--- config.mk ---
export PLATFORM = asap7
export DESIGN_NAME = seq_mult_shift_add
export DESIGN_NICKNAME = d
export VERILOG_FILES = /design/src/rtl/seq_mult_shift_add.sv
export SDC_FILE = /design/constraint.sdc
export NUM_CORES = 1
export LEC_CHECK = 0
export CAP_MARGIN = 5
export CORE_UTILIZATION = 59
export CORNER = TC
export DETAILED_ROUTE_END_ITERATION = 10
export DONT_BUFFER_PORTS = 1
export GPL_TIMING_DRIVEN = 0
export PLACE_DENSITY = 0.85
export RECOVER_POWER = 25
export SLEW_MARGIN = 20
export SYNTH_ARGS = -nofsm -noshare
export SYNTH_HDL_FRONTEND = slang
export SYNTH_SLANG_ARGS = --single-unit
--- constraint.sdc ---
# times in ps, capacitances in fF
create_clock -name CK -period 541 [get_ports CK]
set_clock_uncertainty 15 [all_clocks]
set_input_delay 108.2 -clock CK [delete_from_list [all_inputs] [get_ports CK]]
set_output_delay 108.2 -clock CK [all_outputs]
set_load 3 [all_outputs]
--- src/rtl/seq_mult_shift_add.sv ---
// Sequential shift-add multiplier, WIDTH x WIDTH -> 2*WIDTH.
// Unsigned or two's-complement operands, START/READY/BUSY/DONE handshake.
module seq_mult_shift_add #(
  parameter int WIDTH     = 8,
  parameter bit SIGNED_EN = 1'b1
) (
  input  logic               CK,
  input  logic               RST,
  input  logic               START,
  input  logic               SIGNED_MODE,
  input  logic [WIDTH-1:0]   A,
  input  logic [WIDTH-1:0]   B,
  output logic [2*WIDTH-1:0] P,
  output logic               READY,
  output logic               BUSY,
  output logic               DONE
);

  localparam int CW = (WIDTH > 2) ? $clog2(WIDTH) : 1;

  typedef enum logic [1:0] {
    S_IDLE,
    S_RUN,
    S_DONE
  } state_t;

  state_t state;
  state_t nstate;

  logic accept;
  logic last;

  logic [CW-1:0]    cnt;
  logic             smode;
  logic [WIDTH-1:0] mcand;
  logic [WIDTH-1:0] mplier;
  logic [WIDTH:0]   acc;

  logic [WIDTH:0]   mext;
  logic [WIDTH+1:0] ax;
  logic [WIDTH+1:0] mx;
  logic [WIDTH+1:0] sum;
  logic             do_sub;
  logic             shin;
  logic [WIDTH:0]   acc_nx;
  logic [WIDTH-1:0] mpl_nx;

  assign last = (cnt == CW'(WIDTH - 1));

  // State register; reset aborts any operation in flight
  always_ff @(posedge CK or posedge RST) begin
    if (RST) begin
      state <= S_IDLE;
    end else begin
      state <= nstate;
    end
  end

  // Next-state and handshake outputs decoded from the current state
  always_comb begin
    nstate = state;
    READY  = 1'b0;
    BUSY   = 1'b0;
    DONE   = 1'b0;
    accept = 1'b0;
    unique case (state)
      S_IDLE: begin
        READY = 1'b1;
        if (START) begin
          accept = 1'b1;
          nstate = S_RUN;
        end
      end
      S_RUN: begin
        BUSY = 1'b1;
        if (last) begin
          nstate = S_DONE;
        end
      end
      S_DONE: begin
        READY = 1'b1;
        DONE  = 1'b1;
        if (START) begin
          accept = 1'b1;
          nstate = S_RUN;
        end else begin
          nstate = S_IDLE;
        end
      end
      default: begin
        nstate = S_IDLE;
      end
    endcase
  end

  // One add/subtract-and-shift step of the partial product
  always_comb begin
    mext   = smode ? {mcand[WIDTH-1], mcand}
                   : {1'b0, mcand};
    ax     = smode ? {acc[WIDTH], acc}
                   : {1'b0, acc};
    mx     = {smode & mext[WIDTH], mext};
    do_sub = smode & last;
    sum    = ax;
    if (mplier[0]) begin
      sum = do_sub ? (ax - mx) : (ax + mx);
    end
    shin   = smode ? sum[WIDTH] : sum[WIDTH+1];
    acc_nx = {shin, sum[WIDTH:1]};
    mpl_nx = {sum[0], mplier[WIDTH-1:1]};
  end

  // Operand capture, iteration and result load
  always_ff @(posedge CK or posedge RST) begin
    if (RST) begin
      cnt    <= '0;
      smode  <= 1'b0;
      mcand  <= '0;
      mplier <= '0;
      acc    <= '0;
      P      <= '0;
    end else if (accept) begin
      cnt    <= '0;
      smode  <= SIGNED_MODE & SIGNED_EN;
      mcand  <= A;
      mplier <= B;
      acc    <= '0;
    end else if (BUSY) begin
      cnt    <= cnt + CW'(1);
      acc    <= acc_nx;
      mplier <= mpl_nx;
      if (last) begin
        P <= {acc_nx[WIDTH-1:0], mpl_nx};
      end
    end
  end

endmodule

Yosys cells after proc, flatten, opt, wreduce, memory -nomap -nowiden
Index checks and enable logic that the tools add are counted.
- register bits: 47
- bits of input ports: 20
- output and inout bits: 19
- word-level logic and storage cells: 43
- $add $sub $neg: 3
- eq/ne operators: 5
- muxes and demuxes: 20
- bitwise gates (word level): 3
- reductions and logical operators: 5
- operators by type and width (operator ; number):
    10-bit two-way mux ; 3
    9-bit two-way mux ; 3
    8-bit two-way mux ; 2
    10-bit adder ; 1
    10-bit subtractor ; 1
    1-bit two-way mux ; 7
    3-bit two-way mux ; 2
    2-bit one-hot mux with 3 select lines ; 1
    2-bit two-way mux ; 2
    2-bit != test (second input constant) ; 2
    3-bit by 1-bit adder with 3-bit output (second input constant) ; 1
    3-bit equality test (second input constant) ; 1
    3-bit AND reduction ; 1
    1-bit AND ; 2
    2-bit by 1-bit equality test with 1-bit output (second input constant) ; 1
    2-bit equality test (second input constant) ; 1
    2-bit logical NOT ; 1
    2-bit AND reduction ; 1
    2-bit nonzero test ; 1
    2-bit OR reduction ; 1
    1-bit inverter ; 1

Logic depth before layout (Yosys ltp)
Gate-level depths: netlist (run 1).
- word-level depth: 8
- gate-level depth with buffers: 12
- gate-level depth less buffers: 11

Least setup slack after synthesis (run 1)
No wires, ideal clock.
- path type: register to register
- start: register cnt[1]
- end: register acc[7]
- library setup time: 27.2 ps
- data arrival time: 417.4 ps
- data required time: 498.8 ps
- slack: 81.3 ps
- cell stages (with the launch flop): 12
- buffers on the path: 0
- clock period less this slack: 459.7 ps
- cells stage by stage: DFFASRHQNx1 > OR4x2 > NAND2x1 > XNOR2x2 > FAx1 > INVx1 > MAJx2 > AO221x1 > OA211x2 > NAND2x1 > XNOR2x2 > OAI22x1
- cells in the longest elaborated chain, start to end: 6
- ends and longest elaborated chain (what ; line ; RTL):
    start, declared ; 33 ; logic [CW-1:0] cnt;
    start signal, assigned ; 129 ; cnt <= cnt + CW'(1);
    3-bit equality test ; 48 ; assign last = (cnt == CW'(WIDTH - 1));
    1-bit AND ; 103 ; do_sub = smode & last;
    10-bit two-way mux ; 106 ; sum = do_sub ? (ax - mx) : (ax + mx);
    10-bit two-way mux ; 105 ; if (mplier[0]) begin
    9-bit two-way mux ; 128 ; end else if (BUSY) begin
    9-bit two-way mux ; 122 ; end else if (accept) begin
    end signal, assigned ; 130 ; acc <= acc_nx;
    end, declared ; 37 ; logic [WIDTH:0] acc;
Every way passes these cells. The select of a mux whose other input is x is not followed.
A chain may end at the register's enable or synchronous reset.

Final worst setup path (run 1)
Ends and elaborated chain as after synthesis.

==> results of run 1 <==
-- kinds of logic after synthesis --
family          after synthesis  synth area share (%)
compound gates              103                  25.4
simple gates                 90                  18.6
buf+inv                      60                  7.07
flops                        47                  38.7
xor+xnor                     25                  8.81
fa+ha+maj                     4                  1.30
other cells                   1                0.0951
-- worst paths after layout --
check	from	depth (start not counted)	endpoint	slack, ps
hold reg to reg	P[7]	1	P[7]	41
max in group asynchronous	RST	3	mcand[4]	353
setup / recovery	cnt[1]	11	acc[7]	55
setup reg to reg	cnt[1]	11	acc[7]	55
hold / removal	A[7]	1	mcand[7]	30
min in group asynchronous	RST	2	P[4]	51
-- power breakdown --
group | switching [mW] | total [mW] | internal [mW]
logic | 0.294 | 0.564 | 0.271
clock network | 0.0347 | 0.0526 | 0.0178
registers | 0.0504 | 0.229 | 0.179
total | 0.379 | 0.846 | 0.467
-- worst max-delay path, delay by kind of cell, from the launching register on --
kind / cells / cell delay [ps]
AND/OR/NAND/NOR: 3 / 107
AO/OA/AOI/OAI: 3 / 82
buffers and inverters: 1 / 18
XOR/XNOR: 2 / 83
adder cells (fa/ha/maj): 2 / 66
flip-flops: 1 / 95
-- sequential cells by signal, summed over array words and instances (netlist names) --
register / count
state: 2
cnt: 3
mcand: 8
P: 16
smode: 1
acc: 9
mplier: 8
-- layer usage --
layer / track usage (%) / vias up
M1: - / 1196
M2: 20.8 / 1773
M3: 18.6 / 196
M4: 2.07 / 40
M5: 2.85 / 0
M6: 0 / 0
M7: 0 / -
-- cell usage in the layout (no fill, tap or decap), types with 11 or more instances in the layout --
cell type and instances:
AO32x1 11, OR3x1 11, TIEHIx1 47, XNOR2x2 16, DFFASRHQNx1 47, NOR2x1 11, INVx1 43, BUFx2 21
NAND2x1 28, OA21x2 27, AO21x1 20
-- through the flow --
step	utilization (%)	power [mW]	std cells	instance area, sq um
detailed placement	66.4	0.795	442	50.5
finish	66.8	0.846	450	50.8
floorplan	-	0.739	376	48.0
CTS	67.4	0.846	450	51.2
global placement	65.6	0.785	440	49.9
global route	66.8	0.876	450	50.8
-- final cells by class --
type | instances | area, sq um | area share, %
multi-input cells | 222 | 24.9 | 49.1
flip-flops and latches | 47 | 17.8 | 35.1
tie cells | 47 | 2.06 | 4.05
inverters | 44 | 1.94 | 3.82
well taps | 64 | 1.87 | 3.68
plain buffers | 16 | 1.31 | 2.58
clock buffers | 6 | 0.539 | 1.06
clock inverters | 2 | 0.190 | 0.373
repair buffers | 2 | 0.146 | 0.287
==> summary.txt, run 1 <==
Setup path
  • Critical Path AT: 510 ps
  • Worst-path cell chain: OR4x2 > NAND2x1 > XNOR2x2 > FAx1 > INVx1 > MAJx2 > AO221x1 > OA211x2 > NAND2x1 > XNOR2x2 > OAI22x1
  • Worst EP required: 565 ps
  • Delay of the slowest critical-path stage: 95 ps
  • Worst-path maximum fanout: 6
  • Critical path endpoint category: register
  • Critical path class: reg -> reg
  • Crit path max-delay cell type: DFFASRHQNx1
  • Startpoint Class: register

Clocking
  • CTS buffer count: 5
  • CTS resizes: 0
  • Post-CTS Hold Fix Bufs: 0
  • Worst-path clk slew: 47 ps
  • CTS tree: done
  • Post-CTS setup buffer count: 0
  • H-tree Lvls: 2
  • Worst-case clock buffer depth: 2
  • CTS root buffer: BUFx2
  • Clk sinks: 47
  • Clk Latency, worst-skew pair: 59 ps

Global route
  • First-pass GRT wire length: 1410 um
  • Vias in the first global route: 2934
  • Total GRT Usage: 9.08%
  • Pin count of the biggest net entering global routing: 26
  • Congestion Overflow GR: 0

Floorplan
  • Die Width: 10.8 um
  • Chip height: 10.8 um
  • I/O Pins: 39
  • Placeable Area: 76.0 sq um
  • Total die area: 117 sq um
  • # rows: 32
  • Starting Density: 60.5%

Route
  • Drt first pass iters: 2
  • Vias: 3205
  • Final Routed Wirelength: 871 um
  • Routed vias/inst: 7.12
  • Post-DRT Antenna Nets: 0
  • DR WL M4: 81 um
  • WL M2: 298 um
  • Routed wl M3: 456 um
  • First DRT Iteration DRCs: 117
  • Routed length per instance: 1.94 um
  • DRC: 0
  • Top Metal Used: M5

Logic synthesis
  • Mapped Cells: 330
  • Synth top cells by count: DFFASRHQNx1, INVx1, NAND2x1
  • Largest cells by area after synthesis: DFFASRHQNx1, OA21x2, XNOR2x2
  • Syn Area/Cell: 0.139 sq um
  • Synth cell types: 39
  • Mapped Area: 46.0 sq um
  • Seq cells post-synth: 47
  • Sequential fraction of the synthesis area: 38.7%
  • Top cell type's share of synthesized area: 38.7%
  • Most frequent cell after synthesis: DFFASRHQNx1
  • Synth Flop Type: DFFASRHQNx1
  • Post-synth top area cell: DFFASRHQNx1
  • Syn. warnings: 1
  • Ys async rst share: 100%

Finish
  • Final-layout fill cell count: 392
  • Share of cells above drive strength 1: 29.5%
  • Antenna Cells: 0
  • Area grow syn2layout: 10.3%
  • Final layout net count: 406

STA
  • Highest clock rate: 2060 MHz
  • Worst Hold Margin: 30.5 ps
  • Worst setup margin: 54.5 ps
  • Fin crit share: 89.9%
  • Clock period minus worst slack: 486 ps
  • Worst slew pin tran: 110 ps
  • Setup TNS: 0 ps
  • Slew HR: 65.7%
  • Final setup violation count: 0
  • Fin. Hold Viols: 0
  • Fin. max-slew vios: 0
  • RSZ-0062 raised after global routing: no

Job
  • MaxCap Viol Count: 0

Worst hold path
  • Worst Hold Class: in -> reg

Power and ir drop
  • Pleak: 32.2 nW
  • Power per cell area: 16700 nW/um^2
  • Peak supply drop: 0.00412 V

Placement
  • Placer Congestion: 0.549
  • Dpl hpwl: 677 um
  • Setup WS pre-CTS: 62.2 ps
  • I/O Buffers: 0

Outcome
  • Status: completed
(Power assumes the default switching activity.)
==> run 2: changes to the inputs <==
--- a/config.mk
+++ b/config.mk
@@ -6,12 +6,12 @@
 export NUM_CORES = 1
 export LEC_CHECK = 0
 export CAP_MARGIN = 5
-export CORE_UTILIZATION = 59
+export CORE_UTILIZATION = 60
 export CORNER = TC
 export DETAILED_ROUTE_END_ITERATION = 10
 export DONT_BUFFER_PORTS = 1
 export GPL_TIMING_DRIVEN = 0
-export PLACE_DENSITY = 0.85
+export PLACE_DENSITY = 0.86
 export RECOVER_POWER = 25
 export SLEW_MARGIN = 20
 export SYNTH_ARGS = -nofsm -noshare
==> summary.txt, run 2 (synthesized netlist as in run 1, its figures left out) <==
Setup path
  • Critical path endpoint category: register
  • Worst-path maximum fanout: 6 (unchanged)
  • Reg2reg start: cnt[1]
  • Reg2reg end: P[15]
  • Startpoint Class: register
  • FF-to-FF setup slack: 49 ps (-6 ps)
  • Critical path class: reg -> reg
  • Worst EP required: 565 ps (about the same)
  • Reg2reg path depth: 11 (unchanged)
  • Critical Path AT: 517 ps (+6 ps)

Clocking
  • CTS root buffer: BUFx2
  • H-tree Lvls: 2 (unchanged)
  • Post-CTS Hold Fix Bufs: 0 (unchanged)
  • Worst-path clk slew: 46 ps (about the same)
  • CTS tree: done
  • Post-CTS setup buffer count: 0 (unchanged)
  • CTS resizes: 0 (unchanged)
  • Clk sinks: 47 (unchanged)
  • CTS buffer count: 5 (unchanged)
  • Clk Latency, worst-skew pair: 59 ps (about the same)
  • Worst-case clock buffer depth: 2 (unchanged)

Route
  • Post-DRT Antenna Nets: 0 (unchanged)
  • Final Routed Wirelength: 855 um (-1.8%)
  • Vias: 3249 (+1.4%)
  • DR WL M4: 81 um (unchanged)
  • DRC: 0 (unchanged)
  • Drt first pass iters: 4 (+2)
  • Routed length per instance: 1.90 um (-1.8%)
  • Routed wl M3: 444 um (-2.6%)
  • Top Metal Used: M5
  • First DRT Iteration DRCs: 40 (-66%)
  • Routed vias/inst: 7.22 (+1.4%)
  • WL M2: 294 um (-1.3%)

Power and ir drop
  • Peak supply drop: 0.00371 V (-10%)
  • Pleak: 32.2 nW (unchanged)
  • Overall Power: 0.847 mW (about the same)
  • Power per cell area: 16700 nW/um^2 (about the same)

Outcome
  • Status: completed

Floorplan
  • Die Width: 10.8 um (-0.68%)
  • Chip height: 10.8 um (-0.68%)
  • Starting Density: 61.3% (+0.75 points)
  • I/O Pins: 39 (unchanged)
  • # rows: 32 (unchanged)
  • Placeable Area: 75.1 sq um (-1.2%)
  • Total die area: 116 sq um (-1.4%)

STA
  • Fin crit share: 91.0% (+1.1 points)
  • Slew HR: 67.1% (+1.4 points)
  • Worst slew pin tran: 105 ps (-4.39 ps)
  • Final setup violation count: 0 (unchanged)
  • Worst setup margin: 48.8 ps (-5.68 ps)
  • Fin. max-slew vios: 0 (unchanged)
  • Fin. Hold Viols: 0 (unchanged)
  • Highest clock rate: 2030 MHz (-1.2%)
  • Setup TNS: 0 ps (unchanged)
  • Clock period minus worst slack: 492 ps (+5.68 ps)
  • RSZ-0062 raised after global routing: no

Finish
  • Max reg flops: 16 (unchanged)
  • Final-layout fill cell count: 405 (+3.3%)
  • Final Core Density: 67.6% (+0.83 points)
  • Non-Filler Instances: 450 (unchanged)
  • Largest registers: P: 16 flops, acc: 9 flops
  • Most frequent cells in the layout: DFFASRHQNx1, TIEHIx1, INVx1
  • Final layout net count: 406 (unchanged)
  • Area grow syn2layout: 10.3% (unchanged)
  • Antenna Cells: 0 (unchanged)
  • Share of cells above drive strength 1: 29.5% (unchanged)
  • Top reg by flops: P

Placement
  • Placer Congestion: 0.545 (-0.75%)
  • Setup WS pre-CTS: 57.6 ps (-4.61 ps)
  • I/O Buffers: 0 (unchanged)
  • Inst Count DP: 442 (unchanged)
  • Dpl hpwl: 663 um (-2.0%)

Job
  • MaxCap Viol Count: 0 (unchanged)

Global route
  • First-pass GRT wire length: 1400 um (-0.92%)
  • Total GRT Usage: 9.58% (+0.50 points)
  • Pin count of the biggest net entering global routing: 24 (-7.7%)
  • Congestion Overflow GR: 0 (unchanged)
  • Vias in the first global route: 2910 (-0.82%)

Worst hold path
  • Worst Hold Class: in -> async
[run 2: final cells by class]
class,count,area (sq um),area share [%]
buffer,16,1.31,2.58
clock buffer,6,0.539,1.06
clock inverter,2,0.190,0.373
inverter,44,1.94,3.82
multi-input combinational,222,24.9,49.1
sequential,47,17.8,35.1
tap,64,1.87,3.68
tie,47,2.06,4.05
timing repair buffer,2,0.146,0.287
[run 2: worst max-delay path by stage]
stage | startpoint | to | slack, ps
3_5_place_dp | cnt[1] | acc[7] | 58
4_1_cts | cnt[1] | P[15] | 55
5_1_grt | cnt[1] | P[15] | 39
6_report | cnt[1] | P[15] | 49
2_1_floorplan | cnt[1] | acc[7] | 81
3_3_place_gp | cnt[1] | acc[7] | 65
[run 2: routing by layer]
layer | up-vias | GRT usage (%)
M7 | - | 0
M6 | 0 | 0
M5 | 0 | 2.65
M4 | 34 | 1.90
M3 | 209 | 19.9
M2 | 1811 | 22.2
M1 | 1195 | -
[run 2: critical path: stages (launching register included)]
cell,delay [ps]
DFFASRHQNx1,96
OR4x2,68
NAND2x1,23
XNOR2x2,41
FAx1,32
INVx1,19
MAJx2,35
AO221x1,33
OA211x2,35
NAND2x1,17
XNOR2x2,42
AOI21x1,13
[run 2: per-stage QoR]
stage,hold WS (ps),instance area (sq um)
floorplan,41.0,48.0
global placement,43.1,49.9
detailed placement,43.3,50.4
CTS,7.06,51.2
global route,7.88,50.8
finish,9.19,50.8
[run 2: where the power goes]
part,leakage (nW),switching [mW],internal [mW],total [mW]
Clock,0.810,0.0355,0.0178,0.0533
Sequential,8.35,0.0498,0.179,0.229
Combinational,23.1,0.294,0.271,0.565
